File: src/rtl/stopwatch_pkg.sv
// Shared types for the stopwatch controller: FSM state encoding visible on o_state.
// Pure declarations, no logic.
package stopwatch_pkg;

  typedef enum logic [1:0] {
    ST_IDLE = 2'd0,
    ST_RUN  = 2'd1,
    ST_STOP = 2'd2,
    ST_LAP  = 2'd3
  } state_e;

endpackage

File: src/rtl/btn_debounce.sv
// Button conditioning: 2-flop sync, stability debouncer, registered one-cycle press pulse.
// Press appears DB_CYCLES+3 cycles after a clean edge; a button held through reset must be released first.
module btn_debounce #(
  parameter int DB_CYCLES = 500000
) (
  input  logic clk,
  input  logic rst,
  input  logic btn_in,
  output logic press
);

  localparam int CW = (DB_CYCLES > 1) ? $clog2(DB_CYCLES + 1) : 1;

  logic          sync1_q, sync1_d;
  logic          sync2_q, sync2_d;
  logic          prev_q, prev_d;
  logic          level_q, level_d;
  logic          armed_q, armed_d;
  logic          press_q, press_d;
  logic [CW-1:0] cnt_q, cnt_d;
  logic          stable;

  always_comb begin
    sync1_d = btn_in;
    sync2_d = sync1_q;
    prev_d  = sync2_q;
    stable  = (cnt_q == CW'(DB_CYCLES - 1)) && (sync2_q == prev_q);

    cnt_d = cnt_q;
    if (sync2_q != prev_q) begin
      cnt_d = '0;
    end else if (!stable) begin
      cnt_d = cnt_q + CW'(1);
    end

    level_d = stable ? sync2_q : level_q;
    // Only a proven release arms the press detector, so a level held since reset never fires.
    armed_d = armed_q | (stable & ~sync2_q);
    press_d = stable & sync2_q & ~level_q & armed_q;
  end

  always_ff @(posedge clk or posedge rst) begin
    if (rst) begin
      sync1_q <= 1'b0;
      sync2_q <= 1'b0;
      prev_q  <= 1'b0;
      level_q <= 1'b0;
      armed_q <= 1'b0;
      press_q <= 1'b0;
      cnt_q   <= '0;
    end else begin
      sync1_q <= sync1_d;
      sync2_q <= sync2_d;
      prev_q  <= prev_d;
      level_q <= level_d;
      armed_q <= armed_d;
      press_q <= press_d;
      cnt_q   <= cnt_d;
    end
  end

  assign press = press_q;

endmodule

File: src/rtl/stopwatch_ctrl.sv
// Stopwatch control FSM + 10 ms prescaler driving a downstream BCD counter and display latch.
// State moves one cycle after a debounced press; count pulses are registered, one per TICK_DIV cycles.
module stopwatch_ctrl
  import stopwatch_pkg::*;
#(
  parameter int TICK_DIV  = 1000000,
  parameter int DB_CYCLES = 500000
) (
  input  logic       i_rtcclk,
  input  logic       i_reset,
  input  logic       i_btn_startstop,
  input  logic       i_btn_lapreset,
  output logic       o_countenb,
  output logic       o_countinit,
  output logic       o_latchcount,
  output logic [1:0] o_state
);

  localparam int PW = (TICK_DIV > 1) ? $clog2(TICK_DIV) : 1;

  logic          press_ss, press_lr;
  state_e        state_q, state_d;
  logic [PW-1:0] presc_q, presc_d;
  logic          countenb_q, countenb_d;
  logic          countinit_q, countinit_d;

  btn_debounce #(.DB_CYCLES(DB_CYCLES)) u_db_ss (
    .clk    (i_rtcclk),
    .rst    (i_reset),
    .btn_in (i_btn_startstop),
    .press  (press_ss)
  );

  btn_debounce #(.DB_CYCLES(DB_CYCLES)) u_db_lr (
    .clk    (i_rtcclk),
    .rst    (i_reset),
    .btn_in (i_btn_lapreset),
    .press  (press_lr)
  );

  // startstop is tested first in every state, which discards a simultaneous lapreset.
  always_comb begin
    state_d = state_q;
    unique case (state_q)
      ST_IDLE: if (press_ss) state_d = ST_RUN;
      ST_RUN:  if (press_ss) state_d = ST_STOP; else if (press_lr) state_d = ST_LAP;
      ST_LAP:  if (press_ss) state_d = ST_STOP; else if (press_lr) state_d = ST_RUN;
      ST_STOP: if (press_ss) state_d = ST_RUN;  else if (press_lr) state_d = ST_IDLE;
      default: state_d = ST_IDLE;
    endcase
  end

  always_comb begin
    presc_d    = presc_q;
    countenb_d = 1'b0;
    unique case (state_q)
      ST_RUN, ST_LAP: begin
        if (presc_q == PW'(TICK_DIV - 1)) begin
          presc_d    = '0;
          countenb_d = 1'b1;
        end else begin
          presc_d = presc_q + PW'(1);
        end
      end
      ST_IDLE: presc_d = '0;
      default: presc_d = presc_q;
    endcase
    countinit_d = (state_q == ST_STOP) && (state_d == ST_IDLE);
  end

  always_ff @(posedge i_rtcclk or posedge i_reset) begin
    if (i_reset) begin
      state_q     <= ST_IDLE;
      presc_q     <= '0;
      countenb_q  <= 1'b0;
      countinit_q <= 1'b0;
    end else begin
      state_q     <= state_d;
      presc_q     <= presc_d;
      countenb_q  <= countenb_d;
      countinit_q <= countinit_d;
    end
  end

  assign o_countenb   = countenb_q;
  assign o_countinit  = countinit_q;
  assign o_latchcount = (state_q != ST_LAP);
  assign o_state      = state_q;

endmodule

File: config.mk
export PLATFORM = asap7
export DESIGN_NAME = stopwatch_ctrl
export DESIGN_NICKNAME = d
export VERILOG_FILES = /design/src/rtl/stopwatch_pkg.sv /design/src/rtl/btn_debounce.sv /design/src/rtl/stopwatch_ctrl.sv
export SDC_FILE = /design/constraint.sdc
export NUM_CORES = 1
export LEC_CHECK = 0
export ABC_AREA = 1
export BUFFER_PORTS_ARGS = -buffer_cell BUFx2_ASAP7_75t_R
export CAP_MARGIN = 20
export CORE_UTILIZATION = 50
export CORNER = TC
export CTS_BUF_LIST = BUFx4_ASAP7_75t_R BUFx8_ASAP7_75t_R
export DETAILED_ROUTE_END_ITERATION = 8
export PLACE_DENSITY = 0.72
export SYNTH_ARGS = -nofsm -noshare
export SYNTH_HDL_FRONTEND = slang
export SYNTH_SLANG_ARGS = --single-unit
File: constraint.sdc
# times in ps, capacitances in fF
create_clock -name i_rtcclk -period 752 [get_ports i_rtcclk]
set_input_delay 150.4 -clock i_rtcclk [delete_from_list [all_inputs] [get_ports i_rtcclk]]
set_output_delay 150.4 -clock i_rtcclk [all_outputs]
set_load 2 [all_outputs]
* Yosys cells after proc, flatten, opt, wreduce, memory -nomap -nowiden *
Index checks and enable logic that the tools add are counted.

operators by class
  add/subtract/negate cells = 3
  equality and inequality tests = 13
  muxes and demuxes = 16
  bitwise gates (word level) = 14
  reductions and logical operators = 7

operators with widths
  kind                                                  number
  2-to-1 mux 19 bit                                     4
  case mux 20 bit (2 select lines)                      1
  adder 19 x 1 -> 19 bit (second input constant)        2
  equality test 19 bit (second input constant)          2
  adder 20 x 1 -> 20 bit (second input constant)        1
  equality test 20 bit (second input constant)          1
  2-to-1 mux 20 bit                                     1
  2-to-1 mux 2 bit                                      7
  AND 1 bit                                             8
  case mux 2 bit (4 select lines)                       1
  != test 2 bit (second input constant)                 3
  equality test 2 bit (second input constant)           2
  zero test 2 bit                                       2
  NOT 1 bit                                             4
  logical AND 1 bit                                     3
  equality test 1 bit                                   2
  equality test 2 x 1 -> 1 bit (second input constant)  1
  2-to-1 mux 1 bit                                      2
  != test 1 bit                                         2
  bitwise OR 1 bit                                      2
  nonzero test 2 bit                                    1
  OR reduction 2 bit                                    1

storage, ports and cells
  register bits = 74
  input port bits = 4
  output and inout bits = 5
  word-level logic and storage cells = 71

* Logic depth before layout (Yosys ltp) *
Gate-level depths: netlist (run 1).

  depth after elaboration = 5
  depth in mapped cells = 8
  mapped depth without buffers = 8

* By module *
From an unflattened synthesis (run 1), not the netlist that was laid out.

unflattened totals
  cells, all modules = 519
  area, all modules = 71.019 um^2

modules (own cells, without submodules)
  module          instances  cells an instance  area an instance (um^2)  seq. area each (um^2)
  btn_debounce    2          173                23.459                   9.477
  stopwatch_ctrl  1          173                24.101                   9.098

* Worst setup path after synthesis (run 1) *
Ideal clock, no wire load.

  path kind = register to output
  start = register state_q[0], in the netlist o_state[0]
  end = output o_latchcount
  arrival time = 148.2 ps
  data required time = 601.6 ps
  path slack = 453.4 ps
  stages on the path, launching flop included = 5
  buffers on the path = 2
  path through = DFFASRHQNx1 > BUFx4f > INVx4 > BUFx3 > NAND2x1

on the way
  word-level cells in the longest chain between the ends = 1

RTL lines
  item                      RTL line              RTL
  start: declaration        stopwatch_ctrl.sv:22  state_e state_q, state_d;
  start signal: assignment  stopwatch_ctrl.sv:78  state_q <= state_d;
  != test 2 bit             stopwatch_ctrl.sv:87  assign o_latchcount = (state_q != ST_LAP);
  end: declaration          stopwatch_ctrl.sv:15  output logic o_latchcount,

No other way between the ends.

* Final worst setup path (run 1) *
Same ends and word-level chain as after synthesis.

==> results.py, run 1 <==
metrics = {
    "power_and_ir_drop": {
        "maximum_resistive_drop_on_vdd_mv": 1.25,
        "power.density_mw_per_mm2": 2180,
        "static-leakage-power_uw": 0.0465,
    },
    "cells_and_area": {
        "post-route-util_pct": 57.2,
        "syn_to_final_growth_pct": 11.5,
        "stdcell_count": 629,
        "drive_above_1_share_pct": 19.4,
        "layout.filler_cells": 677,
        "final_nets": 546,
        "num_antenna_cells": 0,
    },
    "floorplan": {
        "num_io_pins": 9,
        "die_y_um": 13.3,
        "core_region_area_sq_um": 124,
        "die-width_um": 13.3,
        "floorplan.die_area_sq_um": 177,
        "rows": 41,
        "initial_util_pct": 51.3,
    },
    "hold_path": {
        "min_from": "u_db_lr.sync1_q$_DFF_PP0_",
        "hold-path-cell-count": 1,
        "min_to": "u_db_lr.prev_d$_DFF_PP0_",
        "hold_class": "reg2reg",
    },
    "clock_tree": {
        "postCtsSetupRepairBufs": 0,
        "h_tree_depth_reported_by_cts": 3,
        "cts-root-buf": "BUFx4_ASAP7_75t_R",
        "max-clock-path-buffers": 2,
        "clk_slew_on_worst_s_h_paths_ps": 24,
        "post_cts.resized_instances": 0,
        "cts_made_buffers": 9,
        "cts.hold.buffers_added": 0,
        "cts_tree": "built",
        "clock_insertion_delay_at_the_later_pin_of_the_skew_report_ps": 64,
        "clock-sinks": 74,
    },
    "worst_setup_path": {
        "critical-path-max-stage-delay_ps": 95,
        "critical_path.endpoint_type": "output port",
        "r2r_slack_ps": 472,
        "r2r-start": "o_state[0]$_DFF_PP0_",
        "worst_r2r_end": "presc_q[9]$_DFFE_PP0P_",
        "worst_r2r_path_depth": 6,
        "crit_path_max_fanout": 17,
        "worstPathRequired_ps": 602,
        "sequence_of_cells_on_the_critical_path": "INVx4 -> NAND2x1 -> BUFx2",
        "critical_path.startpoint_type": "flop",
        "timing.critical_path.arrival_ps": 247,
        "cp_slowest_cell": "DFFASRHQNx1_ASAP7_75t_R",
        "setup.worst_path.class": "reg2out",
    },
    "sta": {
        "slew-limit-headroom_pct": 24.5,
        "unrepaired_setup_endpoints_after_global_routing": "false",
        "worst_pin_slew_ps": 242,
        "final_max_slew_viol_count": 0,
        "setup_viol": 0,
        "final.setup.worst_slack_ps": 355,
        "post-route-min-period_ps": 397,
        "setup_total_negative_slack_ps": 0,
        "hold_viol_final": 0,
        "max_freq_ghz": 2.52,
        "timing.clock.skew_ps": 3.93,
        "finalCritPeriodShare_pct": 52.8,
    },
    "synth": {
        "postSynthRegisterBits": 74,
        "synthesis.area_per_instance_sq_um": 0.141,
        "synth_sequential_area_ratio_pct": 44.0,
        "post_synth_instance_area_sq_um": 63.8,
        "ys_types": 31,
        "synth_warnings": 1,
        "synthCells": 453,
    },
    "detailed_routing": {
        "routed_via_density": 6.21,
        "detail_route.wirelength_um": 968,
        "dr.first_iter.drc_count": 107,
        "router_iterations_before_antenna_repair": 3,
        "wire_per_inst_um": 1.54,
        "drcViolationCount": 0,
        "vias": 3909,
        "route.antenna.remaining_nets": 0,
    },
    "place": {
        "detailedPlacementHpwl_um": 717,
        "finalWeightedCongestion": 0.508,
        "place_worst_setup_slack_ps": 425,
        "placement.io_buffers": 8,
        "dp.cells": 613,
    },
    "flow_run": {
        "timing.max_cap.violations": 0,
    },
    "global_route": {
        "grt_max_degree": 75,
        "globalRouteTotalUtil_pct": 7.25,
        "via_count_of_the_first_global_routing_pass": 3680,
        "overflow": 0,
        "grt_first_pass_wirelength_mm": 1.69,
    },
    "run_status": {
        "status": "finished, final reports clean",
    },
}
area by class of cell:
type	instances	area, sq um	area share, %
multi-input combinational	307	32.2	45.3
sequential	74	28.1	39.5
tie	74	3.24	4.55
inverter	67	3.13	4.41
tap	82	2.39	3.36
clock buffer	10	1.02	1.44
timing repair buffer	9	0.671	0.943
clock inverter	6	0.394	0.554
synth_stat cells, drive strengths merged:
cell type,n,area (sq um)
NOR3,2,0.321
NAND3,13,2.08
OA211,1,0.117
OA21,11,1.12
AO21,20,1.75
NOR2,75,7.32
NAND2,55,5.34
INV,67,3.12
DFFASRHQN,74,28.1
AO22,1,0.131
XNOR2,5,0.802
AND4,12,1.22
BUF,4,0.350
AND2,22,2.04
XOR2,13,2.10
AOI21,10,1.17
OR3,12,1.05
OR4,5,0.510
AOI22,1,0.146
TIEHI,1,0.0437
OAI21,24,2.80
AND3,25,2.19
power by group:
part | internal, uW | switching [uW]
Combinational | 4.93 | 11.5
Clock | 26.3 | 41.3
Sequential | 68.7 | 2.21
Total | 99.9 | 55.0
state kept, by name, indices dropped and copies added (netlist names), 2 cells and up:
name           flops
u_db_ss.cnt_q     19
o_state            2
u_db_lr.cnt_q     19
presc_q           20
cell families (layout without fill, tap and decap cells):
logic type,Yosys count,in the layout,synth area share (%)
other,1,74,0.0686
XOR/XNOR,18,18,4.55
AO/OA/AOI/OAI,68,68,11.3
buffers and inverters,71,92,5.44
flip-flops,74,74,44.0
AND/OR/NAND/NOR,221,221,34.6
how the worst max path moves through the flow:
stage,startpoint,endpoint,slack (ps),depth (start not counted)
after floorplan,i_reset,o_countenb$_DFF_PP0_,410,1
after global placement,o_state[0]$_DFF_PP0_,o_latchcount,428,3
after detailed placement,o_state[0]$_DFF_PP0_,o_latchcount,425,3
after CTS,o_state[0]$_DFF_PP0_,o_latchcount,352,3
after global routing,o_state[0]$_DFF_PP0_,o_latchcount,342,3
final,o_state[0]$_DFF_PP0_,o_latchcount,355,3
routing by layer:
metal	GRT usage (%)	wire, um
M2	17.3	390
M3	14.2	492
M4	2.06	67
M5	2.23	17
M6	0	0
M7	0	0
metrics by stage:
step,hold WS (ps),instance area [sq um],total power (uW)
floorplan,46.6,67.0,87.9
global placement,46.9,69.7,89.3
detailed placement,47.5,69.7,89.6
CTS,46.8,71.1,156
global route,48.6,71.1,162
finish,45.5,71.1,155
critical path: cells and delay by family, from the launching register on:
kind          cells  cell delay [ps]
flops             1               95
simple gates      1               23
buf+inv           2               64
placed cells by master (no fill, tap or decap), types with 2 or more instances in the layout:
master                   count
DFFASRHQNx1_ASAP7_75t_R     74
TIEHIx1_ASAP7_75t_R         74
NOR2x1_ASAP7_75t_R          62
INVx1_ASAP7_75t_R           59
NAND2x1_ASAP7_75t_R         46
AND3x1_ASAP7_75t_R          25
OAI21x1_ASAP7_75t_R         24
AO21x1_ASAP7_75t_R          20
AND2x2_ASAP7_75t_R          20
NOR2x2_ASAP7_75t_R          13
NAND3x1_ASAP7_75t_R         13
AND4x1_ASAP7_75t_R          12
XOR2x2_ASAP7_75t_R          12
OR3x1_ASAP7_75t_R           12
OA21x2_ASAP7_75t_R          11
AOI21x1_ASAP7_75t_R         10
BUFx4_ASAP7_75t_R           10
NAND2x2_ASAP7_75t_R          9
INVx2_ASAP7_75t_R            8
BUFx2_ASAP7_75t_R            8
XNOR2x2_ASAP7_75t_R          5
OR4x1_ASAP7_75t_R            5
INVx4_ASAP7_75t_R            3
INVx3_ASAP7_75t_R            3
AND2x4_ASAP7_75t_R           2
NOR3x1_ASAP7_75t_R           2
(Power assumes the default switching activity.)
==> inputs of run 2 (changes only) <==
--- a/config.mk
+++ b/config.mk
@@ -12,7 +12,7 @@
 export CORNER = TC
 export CTS_BUF_LIST = BUFx4_ASAP7_75t_R BUFx8_ASAP7_75t_R
 export DETAILED_ROUTE_END_ITERATION = 8
-export PLACE_DENSITY = 0.72
+export PLACE_DENSITY = 0.75
 export SYNTH_ARGS = -nofsm -noshare
 export SYNTH_HDL_FRONTEND = slang
 export SYNTH_SLANG_ARGS = --single-unit
==> constraint.sdc (replaced) <==
# times in ps, capacitances in fF
create_clock -name i_rtcclk -period 364 [get_ports i_rtcclk]
set_input_delay 72.8 -clock i_rtcclk [delete_from_list [all_inputs] [get_ports i_rtcclk]]
set_output_delay 72.8 -clock i_rtcclk [all_outputs]
set_load 2 [all_outputs]
==> run 2 against run 1 <==
Against the previous run: first-iteration DRC count shrank 32%; power is 110% higher; setup slack lost 310 ps; combinational power grew 110%; sequential share of layout area hardly changed; critical path depth unchanged; utilization about the same; sequential power grew 110%.
==> results.py, run 2 (synthesis gave the netlist of run 1 again) <==
metrics = {
    "floorplan": {
        "num_io_pins": 9,
        "initial_util_pct": 51.3,
        "floorplan.die_area_sq_um": 177,
        "core_region_area_sq_um": 124,
        "die_y_um": 13.3,
        "rows": 41,
        "die-width_um": 13.3,
    },
    "place": {
        "detailedPlacementHpwl_um": 723,
        "placement.io_buffers": 8,
        "finalWeightedCongestion": 0.524,
    },
    "global_route": {
        "overflow": 0,
        "grt_max_degree": 53,
        "via_count_of_the_first_global_routing_pass": 3717,
        "grt_first_pass_wirelength_mm": 1.65,
        "globalRouteTotalUtil_pct": 7.00,
    },
    "cells_and_area": {
        "drive_above_1_share_pct": 19.4,
        "layout.filler_cells": 677,
        "regMostFlops": "presc_q",
        "layout.cells.most_common_list": "74 x DFFASRHQNx1_ASAP7_75t_R, 74 x TIEHIx1_ASAP7_75t_R, 62 x NOR2x1_ASAP7_75t_R",
        "final_nets": 546,
        "top_registers": "presc_q (20), u_db_lr.cnt_q (19), u_db_ss.cnt_q (19)",
        "largest_reg_flops": 20,
        "syn_to_final_growth_pct": 11.6,
        "num_antenna_cells": 0,
    },
    "detailed_routing": {
        "vias": 3962,
        "dr.first_iter.drc_count": 73,
        "route.antenna.remaining_nets": 0,
        "wire_per_inst_um": 1.51,
        "detail_route.wirelength_um": 948,
        "router_iterations_before_antenna_repair": 2,
        "drcViolationCount": 0,
        "routed_via_density": 6.30,
    },
    "clock_tree": {
        "clock-sinks": 74,
        "post_cts.resized_instances": 0,
        "max-clock-path-buffers": 2,
        "clk_slew_on_worst_s_h_paths_ps": 25,
        "clock_insertion_delay_at_the_later_pin_of_the_skew_report_ps": 64,
        "cts-root-buf": "BUFx4_ASAP7_75t_R",
        "cts.hold.buffers_added": 0,
        "postCtsSetupRepairBufs": 0,
        "cts_made_buffers": 9,
        "h_tree_depth_reported_by_cts": 3,
        "cts_tree": "built",
    },
    "power_and_ir_drop": {
        "power.density_mw_per_mm2": 4480,
        "maximum_resistive_drop_on_vdd_mv": 2.75,
        "design_power_total_uw": 319,
        "static-leakage-power_uw": 0.0466,
    },
    "sta": {
        "worst_pin_slew_ps": 108,
        "post-route-min-period_ps": 324,
        "hold_viol_final": 0,
        "setup_total_negative_slack_ps": 0,
        "final_max_slew_viol_count": 0,
        "max_freq_ghz": 3.08,
        "unrepaired_setup_endpoints_after_global_routing": "false",
        "slew-limit-headroom_pct": 66.2,
        "setup_viol": 0,
        "timing.clock.skew_ps": 5.06,
        "finalCritPeriodShare_pct": 89.1,
        "worst_hold_slack_ps": 6.49,
    },
    "worst_setup_path": {
        "critical_path.endpoint_type": "output port",
        "worstPathRequired_ps": 291,
        "setup.worst_path.class": "reg2out",
        "timing.critical_path.arrival_ps": 252,
        "crit_path_max_fanout": 17,
        "critical_path.startpoint_type": "flop",
    },
    "run_status": {
        "status": "finished, final reports clean",
    },
    "hold_path": {
        "hold_class": "in2reg",
    },
    "flow_run": {
        "timing.max_cap.violations": 0,
    },
}
-- run 2: cell count changes in the layout (fill, tap and decap cells not counted) --
cell / delta
BUFx3_ASAP7_75t_R: -1
BUFx6f_ASAP7_75t_R: +1
-- run 2: critical path: stages (launching register included) --
cell                     delay, ps
DFFASRHQNx1_ASAP7_75t_R         96
INVx4_ASAP7_75t_R               41
NAND2x1_ASAP7_75t_R             24
BUFx2_ASAP7_75t_R               25
-- run 2: worst paths after layout --
check                                          startpoint                        end  slack, ps  cells past startpoint
worst max-delay path                 o_state[0]$_DFF_PP0_               o_latchcount         40                      3
worst min-delay path                      i_btn_startstop  u_db_ss.sync1_q$_DFF_PP0_          6                      1
worst max register to register       o_state[0]$_DFF_PP0_     presc_q[9]$_DFFE_PP0P_         81                      6
worst min register to register  u_db_lr.sync1_q$_DFF_PP0_   u_db_lr.prev_d$_DFF_PP0_         46                      1
max in group asynchronous                         i_reset    presc_q[12]$_DFFE_PP0P_        236                      3
min in group asynchronous                         i_reset  u_db_ss.sync1_q$_DFF_PP0_         25                      2
-- run 2: cell type report --
cell class	count	area (sq um)	share of cell area (%)
repair buffers	9	0.729	1.02
tie cells	74	3.24	4.55
clock buffers	10	1.02	1.43
flip-flops and latches	74	28.1	39.4
inverters	67	3.13	4.40
clock inverters	6	0.394	0.553
multi-input cells	307	32.2	45.3
well taps	82	2.39	3.36
-- run 2: power breakdown --
part	switching (uW)	leakage, uW	total [uW]	internal (uW)
sequential	4.51	0.0107	146	142
combinational	23.8	0.0343	34.2	10.4
clock	83.8	0.00158	138	54.4
-- run 2: per-stage QoR --
stage | util (%) | cell area [sq um] | setup slack [ps] | instances
6_report | 57.2 | 71.2 | 39.6 | 629
5_1_grt | 57.2 | 71.2 | 30.9 | 629
4_1_cts | 57.2 | 71.2 | 40.0 | 629
3_5_place_dp | 56.1 | 69.8 | 80.5 | 613
3_3_place_gp | 56.1 | 69.8 | 88.5 | 613
2_1_floorplan | - | 67.0 | 99.4 | 526
-- run 2: routing by layer --
layer	global-route usage, %	wire length, um
M6	0	0
M7	0	0
M3	14.3	487
M4	1.57	59
M2	16.4	385
M5	2.16	16
==> inputs of run 3 (changes only) <==
--- a/config.mk
+++ b/config.mk
@@ -5,7 +5,7 @@
 export SDC_FILE = /design/constraint.sdc
 export NUM_CORES = 1
 export LEC_CHECK = 0
-export ABC_AREA = 1
+export ABC_AREA = 0
 export BUFFER_PORTS_ARGS = -buffer_cell BUFx2_ASAP7_75t_R
 export CAP_MARGIN = 20
 export CORE_UTILIZATION = 50
==> run 3 against run 2 <==
Against the previous run: sequential cell count unchanged; critical endpoint is now u_db_lr.cnt_q[18]$_DFFE_PP0P_; clock skew down 0.37 ps; cell area down 14%; register-to-register slack worse by 40 ps; power down 0.49%; largest power group is now the clock network; highest routed layer unchanged; global-route usage up 0.29 points; sequential share of layout area up 6.6 points; die area down 14%.
==> results.py, run 3 <==
metrics = {
    "run_status": {
        "status": "finished, final reports clean",
    },
    "synth": {
        "synth_sequential_area_ratio_pct": 52.3,
        "dominantRegCellSynth": "DFFASRHQNx1_ASAP7_75t_R",
        "async_flop_share_pct": 100,
        "synth_warnings": 1,
        "synthCells": 349,
        "ys_types": 30,
        "postSynthRegisterBits": 74,
        "synthesis.area_per_instance_sq_um": 0.154,
        "ys_top_cells_by_area": "DFFASRHQNx1_ASAP7_75t_R 52%, AND3x1_ASAP7_75t_R 4.7%, OR3x1_ASAP7_75t_R 3.9%",
        "synth_top_cells_by_count": "74 x DFFASRHQNx1_ASAP7_75t_R, 40 x INVx1_ASAP7_75t_R, 29 x AND3x1_ASAP7_75t_R, 24 x OR3x1_ASAP7_75t_R, 23 x NAND2x1_ASAP7_75t_R",
        "synth_top_cell_by_area": "DFFASRHQNx1_ASAP7_75t_R",
        "yosys.area.top_type_share_pct": 52.3,
        "post_synth_instance_area_sq_um": 53.7,
        "synth_most_common_cell": "DFFASRHQNx1_ASAP7_75t_R",
    },
    "cells_and_area": {
        "layout.cells.most_common_list": "74 x DFFASRHQNx1_ASAP7_75t_R, 74 x TIEHIx1_ASAP7_75t_R, 39 x INVx1_ASAP7_75t_R",
        "top_registers": "presc_q (20), u_db_lr.cnt_q (19), u_db_ss.cnt_q (19)",
        "syn_to_final_growth_pct": 13.6,
        "final_nets": 440,
        "drive_above_1_share_pct": 17.9,
        "largest_reg_flops": 20,
        "num_antenna_cells": 0,
        "regMostFlops": "presc_q",
        "post_layout_inst_area_sq_um": 61.0,
    },
    "global_route": {
        "grt_max_degree": 33,
        "m4_usage_pct": 1.42,
        "overflow": 0,
        "grt_busiest_layer": "M2",
        "m3_usage_pct": 14.6,
        "grt_first_pass_wirelength_mm": 1.47,
        "globalRouteTotalUtil_pct": 7.29,
        "groute.layer.m2.usage_pct": 17.4,
        "via_count_of_the_first_global_routing_pass": 3155,
    },
    "clock_tree": {
        "clock-sinks": 74,
        "cts.hold.buffers_added": 0,
        "clk_slew_on_worst_s_h_paths_ps": 23,
        "cts_made_buffers": 9,
        "cts-root-buf": "BUFx4_ASAP7_75t_R",
        "postCtsSetupRepairBufs": 0,
        "post_cts.resized_instances": 0,
        "clock_insertion_delay_at_the_later_pin_of_the_skew_report_ps": 63,
        "max-clock-path-buffers": 2,
        "cts_tree": "built",
        "h_tree_depth_reported_by_cts": 3,
    },
    "sta": {
        "timing.clock.skew_ps": 4.70,
        "post-route-min-period_ps": 323,
        "finalCritPeriodShare_pct": 88.8,
        "setup_viol": 0,
        "worst_pin_slew_ps": 141,
        "final_max_slew_viol_count": 0,
        "hold_viol_final": 0,
        "max_freq_ghz": 3.09,
        "slew-limit-headroom_pct": 56.0,
        "setup_total_negative_slack_ps": 0,
        "unrepaired_setup_endpoints_after_global_routing": "false",
    },
    "worst_setup_path": {
        "timing.critical_path.arrival_ps": 368,
        "critical-path-max-stage-delay_ps": 81,
        "critical_path.startpoint": "u_db_lr.cnt_q[0]$_DFFE_PP0P_",
        "worstPathRequired_ps": 409,
        "worst_r2r_path_depth": 5,
        "critical-path-top-cell-by-count": "OR5x1_ASAP7_75t_R",
        "r2r-start": "u_db_lr.cnt_q[0]$_DFFE_PP0P_",
        "critical_path.endpoint_type": "flop",
        "critical_path.startpoint_type": "flop",
        "crit_path_max_fanout": 8,
        "setup.worst_path.class": "reg2reg",
        "sequence_of_cells_on_the_critical_path": "OR5x1 -> OR4x1 -> OR5x1 -> XNOR2x1 -> AND2x4",
        "cp_slowest_cell": "DFFASRHQNx1_ASAP7_75t_R",
    },
    "power_and_ir_drop": {
        "power.density_mw_per_mm2": 5200,
        "switching_share_of_power_pct": 33.6,
        "combinational_share_of_power_pct": 7.3,
        "static-leakage-power_uw": 0.0397,
        "maximum_resistive_drop_on_vdd_mv": 1.82,
        "power.net_switching_uw": 107,
        "power_report.internal_total_uw": 211,
        "seq_power_share_pct": 46.1,
        "p_clk_share_pct": 46.6,
    },
    "detailed_routing": {
        "router_iterations_before_antenna_repair": 4,
        "route.antenna.remaining_nets": 0,
        "wire_per_inst_um": 1.65,
        "detail_route.wirelength_um": 852,
        "routed_via_density": 6.78,
        "drcViolationCount": 0,
        "dr.first_iter.drc_count": 105,
        "vias": 3505,
    },
    "place": {
        "placement.io_buffers": 8,
        "finalWeightedCongestion": 0.534,
        "placed_area_sq_um": 59.4,
        "detailedPlacementHpwl_um": 604,
    },
    "floorplan": {
        "die-width_um": 12.4,
        "num_io_pins": 9,
        "core_region_area_sq_um": 106,
        "rows": 38,
        "die_y_um": 12.4,
        "initial_util_pct": 50.7,
        "floorplan.die_area_sq_um": 153,
    },
    "hold_path": {
        "hold_class": "in2reg",
        "hold-path-cell-count": 1,
        "min_from": "i_btn_startstop",
    },
    "flow_run": {
        "timing.max_cap.violations": 0,
    },
}
## run 3: changes by cell type after synthesis, moves of 8 or more
| cell | before | now |
|---|---|---|
| AND2x2_ASAP7_75t_R | 20 | 8 |
| INVx1_ASAP7_75t_R | 60 | 40 |
| NAND2x1_ASAP7_75t_R | 46 | 23 |
| NAND2x2_ASAP7_75t_R | 9 | 0 |
| NAND3x1_ASAP7_75t_R | 13 | 0 |
| NOR2x1_ASAP7_75t_R | 62 | 9 |
| NOR2x2_ASAP7_75t_R | 13 | 0 |
| OA211x2_ASAP7_75t_R | 1 | 9 |
| OA21x2_ASAP7_75t_R | 11 | 2 |
| OR2x2_ASAP7_75t_R | 0 | 16 |
| OR3x1_ASAP7_75t_R | 12 | 24 |
| OR4x1_ASAP7_75t_R | 5 | 15 |
| OR5x1_ASAP7_75t_R | 0 | 8 |
## run 3: final timing paths
path                                                 end  slack (ps)
setup / recovery           u_db_lr.cnt_q[18]$_DFFE_PP0P_          41
hold / removal                 u_db_ss.sync1_q$_DFF_PP0_           9
setup reg to reg           u_db_lr.cnt_q[18]$_DFFE_PP0P_          41
hold reg to reg                 u_db_ss.prev_d$_DFF_PP0_          46
max in group asynchronous  u_db_lr.cnt_q[15]$_DFFE_PP0P_         233
min in group asynchronous  u_db_ss.cnt_q[18]$_DFFE_PP0P_          37
## run 3: final cells by class
cell class              instances  area (sq um)
inverters                      40          1.76
tie cells                      74          3.24
well taps                      76          2.22
clock inverters                 5         0.350
multi-input cells             223          23.0
fillers                       557          44.8
clock buffers                  11          1.20
repair buffers                 14          1.17
flip-flops and latches         74          28.1
## run 3: metrics by stage
| step | power, uW | instances | worst slack [ps] | utilization [%] | hold slack, ps |
|---|---|---|---|---|---|
| 3_5_place_dp | 174 | 501 | 48.5 | 56.2 | 47.0 |
| 5_1_grt | 329 | 517 | 36.5 | 57.6 | 4.69 |
| 4_1_cts | 320 | 517 | 41.0 | 57.6 | 6.19 |
| 6_report | 317 | 517 | 40.8 | 57.6 | 8.61 |
| 3_3_place_gp | 173 | 501 | 55.5 | 56.2 | 46.8 |
| 2_1_floorplan | 170 | 422 | 61.8 | - | 46.6 |
## run 3: routing by layer
layer	wire length, um	vias up
M7	0	-
M6	0	0
M5	19	0
M4	69	18
M3	444	177
M2	319	1989
M1	-	1321
## run 3: power groups by stage
stage | Sequential, uW | Clock, uW | Combinational (uW)
detailed placement | 151 | 0 | 23.1
global route | 147 | 157 | 25.0
floorplan | 150 | 0 | 19.6
CTS | 146 | 150 | 23.2
finish | 146 | 148 | 23.2
global placement | 150 | 0 | 22.8
## run 3: cell families (layout without fill, tap and decap cells)
family                    Yosys count  in the layout  synth area share, %
and+or+nand+nor                   148            148                 25.7
xor gates and xnor gates           12             12                 3.64
AOI/OAI and AO/OA                  63             63                 13.5
DFF                                74             74                 52.3
buffers and inverters              51             70                 4.81
other                               1             74               0.0815
## run 3: worst max-delay path: cells and delay by family, from the launching register on
kind	cells	cell delay, ps
AND/OR/NAND/NOR	4	206
flip-flops	1	81
XOR/XNOR	1	17
